## src/rtl/gpio_core_param.sv

```systemverilog
// Parametrised GPIO register core: output/OE registers with atomic aliases,
// synchronised and debounced inputs, per-pin edge/level interrupts.
module gpio_core_param #(
  parameter int N      = 32,
  parameter int ADDR_W = 8,
  parameter int CNT_W  = 16,
  parameter int DB_RST = 0
) (
  input  logic              sys_clk,
  input  logic              sys_rst,
  input  logic [ADDR_W-1:0] gpio_addr,
  input  logic              gpio_we,
  input  logic [31:0]       gpio_dat_i,
  output logic [31:0]       gpio_dat_o,
  output logic              gpio_inta_o,
  input  logic [N-1:0]      in_pad_i,
  output logic [N-1:0]      out_pad_o,
  output logic [N-1:0]      oen_padoe_o
);

  localparam logic [ADDR_W-1:0] A_IN    = ADDR_W'(8'h00);
  localparam logic [ADDR_W-1:0] A_OUT   = ADDR_W'(8'h04);
  localparam logic [ADDR_W-1:0] A_SET   = ADDR_W'(8'h08);
  localparam logic [ADDR_W-1:0] A_CLR   = ADDR_W'(8'h0C);
  localparam logic [ADDR_W-1:0] A_TGL   = ADDR_W'(8'h10);
  localparam logic [ADDR_W-1:0] A_OE    = ADDR_W'(8'h14);
  localparam logic [ADDR_W-1:0] A_INTE  = ADDR_W'(8'h18);
  localparam logic [ADDR_W-1:0] A_PTRIG = ADDR_W'(8'h1C);
  localparam logic [ADDR_W-1:0] A_BOTH  = ADDR_W'(8'h20);
  localparam logic [ADDR_W-1:0] A_LEVEL = ADDR_W'(8'h24);
  localparam logic [ADDR_W-1:0] A_INTS  = ADDR_W'(8'h28);
  localparam logic [ADDR_W-1:0] A_CTRL  = ADDR_W'(8'h2C);
  localparam logic [ADDR_W-1:0] A_DBCNT = ADDR_W'(8'h30);

  logic [N-1:0]     out_q,   out_d;
  logic [N-1:0]     oe_q,    oe_d;
  logic [N-1:0]     inte_q,  inte_d;
  logic [N-1:0]     ptrig_q, ptrig_d;
  logic [N-1:0]     both_q,  both_d;
  logic [N-1:0]     level_q, level_d;
  logic [N-1:0]     ints_q,  ints_d;
  logic             gie_q,   gie_d;
  logic [CNT_W-1:0] db_cnt_q, db_cnt_d;

  logic [N-1:0]     sync1_q, sync2_q;
  logic [N-1:0]     deb_q,   deb_d;
  logic [N-1:0]     dp_q;
  logic [CNT_W-1:0] cnt_q [N];
  logic [CNT_W-1:0] cnt_d [N];
  logic [31:0]      dat_o_q, dat_o_d;

  logic [N-1:0]     wdat;
  logic [N-1:0]     ints_clr;
  logic [N-1:0]     evt;
  logic [CNT_W-1:0] db_thr;

  assign wdat = gpio_dat_i[N-1:0];

  // Register writes; the set/clear/toggle aliases operate on the current OUT.
  always_comb begin
    // NOTE: every always_comb output gets a default first so no path leaves
    // it unassigned, which would otherwise infer a latch.
    out_d    = out_q;
    oe_d     = oe_q;
    inte_d   = inte_q;
    ptrig_d  = ptrig_q;
    both_d   = both_q;
    level_d  = level_q;
    gie_d    = gie_q;
    db_cnt_d = db_cnt_q;
    ints_clr = '0;
    if (gpio_we) begin
      case (gpio_addr)
        A_OUT:   out_d    = wdat;
        A_SET:   out_d    = out_q | wdat;
        A_CLR:   out_d    = out_q & ~wdat;
        A_TGL:   out_d    = out_q ^ wdat;
        A_OE:    oe_d     = wdat;
        A_INTE:  inte_d   = wdat;
        A_PTRIG: ptrig_d  = wdat;
        A_BOTH:  both_d   = wdat;
        A_LEVEL: level_d  = wdat;
        A_INTS:  ints_clr = wdat;
        A_CTRL:  gie_d    = gpio_dat_i[0];
        A_DBCNT: db_cnt_d = gpio_dat_i[CNT_W-1:0];
        default: ;
      endcase
    end
  end

  // A threshold of 0 behaves like 1: deb follows after one mismatching cycle.
  always_comb begin
    db_thr = (db_cnt_q == '0) ? '0 : db_cnt_q - CNT_W'(1);
    deb_d  = deb_q;
    for (int i = 0; i < N; i++) begin
      cnt_d[i] = cnt_q[i];
      if (sync2_q[i] == deb_q[i]) begin
        cnt_d[i] = '0;
      end else if (cnt_q[i] >= db_thr) begin
        deb_d[i] = sync2_q[i];
        cnt_d[i] = '0;
      end else begin
        cnt_d[i] = cnt_q[i] + CNT_W'(1);
      end
    end
  end

  // Level mode wins over BOTH, which wins over PTRIG edge polarity.
  always_comb begin
    evt = (level_q & ~(deb_q ^ ptrig_q))
        | (~level_q &  both_q & (deb_q ^ dp_q))
        | (~level_q & ~both_q &  ptrig_q &  deb_q & ~dp_q)
        | (~level_q & ~both_q & ~ptrig_q & ~deb_q &  dp_q);
    ints_d = (ints_q & ~ints_clr) | (inte_q & evt);
  end

  // Read mux uses current state, so a same-cycle write returns the old value.
  always_comb begin
    dat_o_d = '0;
    case (gpio_addr)
      A_IN:    dat_o_d[N-1:0]     = deb_q;
      A_OUT:   dat_o_d[N-1:0]     = out_q;
      A_OE:    dat_o_d[N-1:0]     = oe_q;
      A_INTE:  dat_o_d[N-1:0]     = inte_q;
      A_PTRIG: dat_o_d[N-1:0]     = ptrig_q;
      A_BOTH:  dat_o_d[N-1:0]     = both_q;
      A_LEVEL: dat_o_d[N-1:0]     = level_q;
      A_INTS:  dat_o_d[N-1:0]     = ints_q;
      A_CTRL:  dat_o_d[1:0]       = {|ints_q, gie_q};
      A_DBCNT: dat_o_d[CNT_W-1:0] = db_cnt_q;
      default: ;
    endcase
  end

  always_ff @(posedge sys_clk) begin
    // NOTE: state is updated with non-blocking assignments so every flop
    // samples pre-edge values regardless of statement order.
    if (sys_rst) begin
      out_q    <= '0;
      oe_q     <= '0;
      inte_q   <= '0;
      ptrig_q  <= '0;
      both_q   <= '0;
      level_q  <= '0;
      ints_q   <= '0;
      gie_q    <= 1'b0;
      db_cnt_q <= CNT_W'(DB_RST);
      sync1_q  <= '0;
      sync2_q  <= '0;
      deb_q    <= '0;
      dp_q     <= '0;
      dat_o_q  <= '0;
      // NOTE: the per-pin counter array is reset too, so a reset in the
      // middle of a debounce discards the partial count.
      for (int i = 0; i < N; i++) cnt_q[i] <= '0;
    end else begin
      out_q    <= out_d;
      oe_q     <= oe_d;
      inte_q   <= inte_d;
      ptrig_q  <= ptrig_d;
      both_q   <= both_d;
      level_q  <= level_d;
      ints_q   <= ints_d;
      gie_q    <= gie_d;
      db_cnt_q <= db_cnt_d;
      sync1_q  <= in_pad_i;
      sync2_q  <= sync1_q;
      deb_q    <= deb_d;
      dp_q     <= deb_q;
      dat_o_q  <= dat_o_d;
      for (int i = 0; i < N; i++) cnt_q[i] <= cnt_d[i];
    end
  end

  assign gpio_dat_o  = dat_o_q;
  assign gpio_inta_o = gie_q & (|ints_q);
  assign out_pad_o   = out_q;
  assign oen_padoe_o = oe_q;

endmodule

```

## config.mk

```make
export PLATFORM = asap7
export DESIGN_NAME = gpio_core_param
export DESIGN_NICKNAME = d
export VERILOG_FILES = /design/src/rtl/gpio_core_param.sv
export SDC_FILE = /design/constraint.sdc
export NUM_CORES = 2
export LEC_CHECK = 0
export ABC_CLOCK_PERIOD_IN_PS = 380
export BUFFER_PORTS_ARGS = -buffer_cell BUFx2_ASAP7_75t_R
export CORE_MARGIN = 0.5
export CORE_UTILIZATION = 36
export CORNER = BC
export CTS_CLUSTER_SIZE = 10
export DETAILED_ROUTE_END_ITERATION = 10
export GPL_TIMING_DRIVEN = 0
export MAX_ROUTING_LAYER = M5
export PLACE_DENSITY = 0.64
export SKIP_LAST_GASP = 1
export SYNTH_ARGS = -nofsm -noshare
export SYNTH_HDL_FRONTEND = slang
export SYNTH_SLANG_ARGS = --single-unit
export TNS_END_PERCENT = 20
```

## constraint.sdc

```tcl
# times in ps, capacitances in fF
create_clock -name sys_clk -period 380 [get_ports sys_clk]
set_clock_uncertainty 10 [all_clocks]
set_input_delay 38 -clock sys_clk [delete_from_list [all_inputs] [get_ports sys_clk]]
set_output_delay 38 -clock sys_clk [all_outputs]
set_load 1 [all_outputs]
```

==> impl_metrics.env <==
export IMPL_status="finished, violations left"
export IMPL_violations="negative setup slack"
export IMPL_placeableCoreArea_um2=2240
export IMPL_io_pins=172
export IMPL_dpl_instance_area_um2=834
export IMPL_slowest_stage="AND4x2"
export IMPL_initial_utilization=0.362
export IMPL_syn_area_um2=810
export IMPL_crit_fanout=7
export IMPL_top_register="cnt_q"
export IMPL_cp_top_family="simple AND/OR/NAND/NOR gates"
export IMPL_crit_path_end_kind="flop"
export IMPL_holdPathStages=6
export IMPL_die_area_um2=2350
export IMPL_synth_warnings=1
export IMPL_vdd_drop_max_mv=6.06
export IMPL_finalCriticalPeriod_ps=389
export IMPL_holdCritStartpoint="in_pad_i[31]"
export IMPL_drtPass1Iterations=5
export IMPL_finalSetupViolations=182
export IMPL_fmax_mhz=2570
export IMPL_wl_per_cell_um=3.27
export IMPL_r2r_cells=13
export IMPL_crit_path_frequent_cell="BUFx6f"
export IMPL_seq_area_frac_synth=0.329
export IMPL_area_growth_pct=14.1
export IMPL_tns_ps=-432
export IMPL_yosys_area_top_type_share=0.329
export IMPL_io_buffers=155
export IMPL_required_ps=441
export IMPL_min_to="sync1_q[31]$_SDFF_PP0_"
export IMPL_via_count=62480
export IMPL_clock_sinks=913
export IMPL_fin_crit_sh=1.02
export IMPL_vias_per_cell=8.61
export IMPL_critical_path_class="flop to flop"
export IMPL_placementRows=175
export IMPL_path_clk_slew_ps=10
export IMPL_totalWireLength_mm=23.8
export IMPL_finish_instance_area_um2=924
export IMPL_final_cells=7256
export IMPL_relSlewSlack=0.701
export IMPL_yosys_cell_types_count=51
export IMPL_antenna_cells=0
export IMPL_largest_reg_flops=512
export IMPL_post_dp_hpwl_mm=18.1
export IMPL_startpoint_type="flop"
export IMPL_die_h_um=48.4
export IMPL_post_route_drc_count=0
export IMPL_die_width_um=48.4
export IMPL_timing_final_ws_setup_ps=-8.56
export IMPL_clockRootBuffer="BUFx16f"
export IMPL_cts_buffers=101
export IMPL_async_flop_share=0
export IMPL_pre_cts_ws_ps=-64.2
export IMPL_maxCapViolations=0
export IMPL_grt_ovfl_total=0
export IMPL_hold_viol_final=0
export IMPL_synth_flop_cell="DFFHQNx1"
export IMPL_crit_chain="BUFx6f > AND4x2 > AND4x2 > BUFx6f > NAND2x2 > NAND2x2 > BUFx6f > XNOR2x2 > OR4x1 > OR5x1 > OA211x2 > BUFx6f > AND2x2"
export IMPL_drive_gt1_frac=0.450
export IMPL_grt_max_degree=19
export IMPL_cts_tree="done"
export IMPL_ctsLongestPathBuffers=3
export IMPL_powerDensity_nw_per_um2=10500
export IMPL_dp_cells=6698
export IMPL_tightest_slew_ps=95.8
export IMPL_drt_initial_drc_count=1567
export IMPL_critical_path_max_stage_delay_ps=40
export IMPL_htreeDepth=3
export IMPL_p_leak_nw=689
export IMPL_grtUsageTotal=0.152
export IMPL_timing_rr_start="db_cnt_q[6]$_SDFFE_PP0P_"
export IMPL_nets=6888
export IMPL_reg2reg_to="cnt_q[0][119]$_SDFF_PP0_"
export IMPL_maxSlewViolCount=0
export IMPL_grt_pass1_vias=53708
export IMPL_synth_nets=6180
export IMPL_netlist_instances=6105
export IMPL_grt_pass1_wl_mm=33.4
export IMPL_synth_largest_area_cell="DFFHQNx1"
export IMPL_grt_setup_unrepaired="yes"
export IMPL_rrSetupSlack_ps=-9
export IMPL_antenna_left=0
export IMPL_clk_latency_ps=86
export IMPL_crit_arrival_ps=450
export IMPL_synth_top_cells_by_area="DFFHQNx1, XNOR2x2, NAND2x1"
export IMPL_crit_buf_inv=4
export IMPL_holdCritPathClass="input pin to flop"
export IMPL_place_gp_congestion=0.699
export IMPL_syn_area_per_cell_um2=0.133
export IMPL_synth_seq_cells=913
## repair_timing
| item | 4_1_cts | 5_1_grt |
|---|---|---|
| resized for setup | 231 | 96 |
| gates cloned | 11 | 4 |
| setup endpoints to repair | 537 | 460 |
| hold buffers | 314 | 0 |
| setup buffers | 94 | 39 |
| endpoints found under the hold margin | 284 | 0 |
| pin swaps | 60 | 58 |
## where the power goes
| part | leakage (nW) | switching (mW) | internal [mW] |
|---|---|---|---|
| logic | 492 | 0.457 | 0.413 |
| clock network | 46.2 | 1.57 | 3.50 |
| registers | 150 | 0.0328 | 3.71 |
| total | 689 | 2.06 | 7.63 |
## stage by stage
| step | utilization | hold WS (ps) | power [mW] |
|---|---|---|---|
| after CTS | 0.410 | 0.174 | 9.68 |
| after floorplan | - | 22.8 | 4.42 |
| after global placement | 0.373 | 23.4 | 4.58 |
| final | 0.413 | 13.4 | 9.69 |
| after detailed placement | 0.373 | 23.1 | 4.59 |
| after global routing | 0.413 | 9.61 | 9.86 |
## cell families (layout without fill, tap and decap cells)
group | after synthesis | count (layout) | synth area share
AOI/OAI and AO/OA | 1466 | 1466 | 0.231
xor gates and xnor gates | 492 | 492 | 0.0975
adders and majority gates | 98 | 98 | 0.0159
buffers and inverters | 895 | 1606 | 0.0705
DFF | 913 | 913 | 0.329
and+or+nand+nor | 2241 | 2243 | 0.256
## metal layers
layer	up-vias	routed length, um	global-route usage
M7	-	0	-
M6	0	0	-
M5	0	697	0.0252
M4	417	2550	0.0254
M3	4271	11700	0.243
M2	34857	8840	0.273
M1	22935	-	-
## cell usage after synthesis, types with 47 or more instances
| library cell | n |
|---|---|
| INVx1 | 372 |
| AND3x1 | 448 |
| XNOR2x2 | 366 |
| OAI21x1 | 175 |
| OR2x2 | 203 |
| AOI21x1 | 105 |
| AO21x1 | 171 |
| OA211x2 | 325 |
| BUFx2 | 435 |
| OA21x2 | 104 |
| NAND2x1 | 521 |
| AO221x1 | 114 |
| OR4x1 | 47 |
| MAJx2 | 98 |
| XOR2x2 | 117 |
| OAI22x1 | 64 |
| BUFx3 | 65 |
| AND4x1 | 115 |
| OR3x1 | 380 |
| NOR2x1 | 148 |
| AO211x2 | 54 |
| DFFHQNx1 | 913 |
| AND2x2 | 262 |
| OA22x2 | 139 |
| AO32x1 | 78 |
## worst max path at each step
stage / start / to / slack, ps / cells after the start
2_1_floorplan: db_cnt_q[3]$_SDFFE_PP0P_ / cnt_q[1][235]$_SDFF_PP0_ / 16 / 14
3_3_place_gp: db_cnt_q[1]$_SDFFE_PP0P_ / cnt_q[1][15]$_SDFF_PP0_ / -64 / 13
3_5_place_dp: db_cnt_q[1]$_SDFFE_PP0P_ / cnt_q[0][129]$_SDFF_PP0_ / -64 / 13
4_1_cts: db_cnt_q[12]$_SDFFE_PP0P_ / cnt_q[0][119]$_SDFF_PP0_ / -9 / 14
5_1_grt: db_cnt_q[3]$_SDFFE_PP0P_ / cnt_q[0][92]$_SDFF_PP0_ / -10 / 15
6_report: db_cnt_q[6]$_SDFFE_PP0P_ / cnt_q[0][119]$_SDFF_PP0_ / -9 / 13
## final cells by class
cell class                 instances  area [um2]
clock inverter                     6        1.08
tap                              438        12.8
multi-input combinational       4299         489
inverter                         372        16.3
clock buffer                     102        43.6
fill                           10071        1310
timing repair buffer             614        48.4
buffer                           512        46.6
sequential                       913         266
## cells in the final DEF (no fill, tap or decap), types with 104 or more instances in the layout
cell,netlist,final
AND2x2,262,260
AND3x1,448,447
AND4x1,115,110
AO21x1,171,164
AO221x1,114,113
AOI21x1,105,105
BUFx2,435,821
BUFx3,65,159
DFFHQNx1,913,911
INVx1,372,370
NAND2x1,521,519
NOR2x1,148,146
OA211x2,325,325
OA21x2,104,104
OA22x2,139,139
OAI21x1,175,175
OR2x2,203,200
OR3x1,380,380
XNOR2x2,366,366
XOR2x2,117,117
## worst register-to-register path, stage delays in order, from the launching register on
cell and delay, ps:
DFFHQNx1 38, BUFx6f 17, AND4x2 41, AND4x2 36
BUFx6f 18, NAND2x2 12, NAND2x2 18, BUFx6f 16
XNOR2x2 24, OR4x1 32, OR5x1 35, OA211x2 36
BUFx6f 28, AND2x2 17
Power figures use the tool's default switching activity.
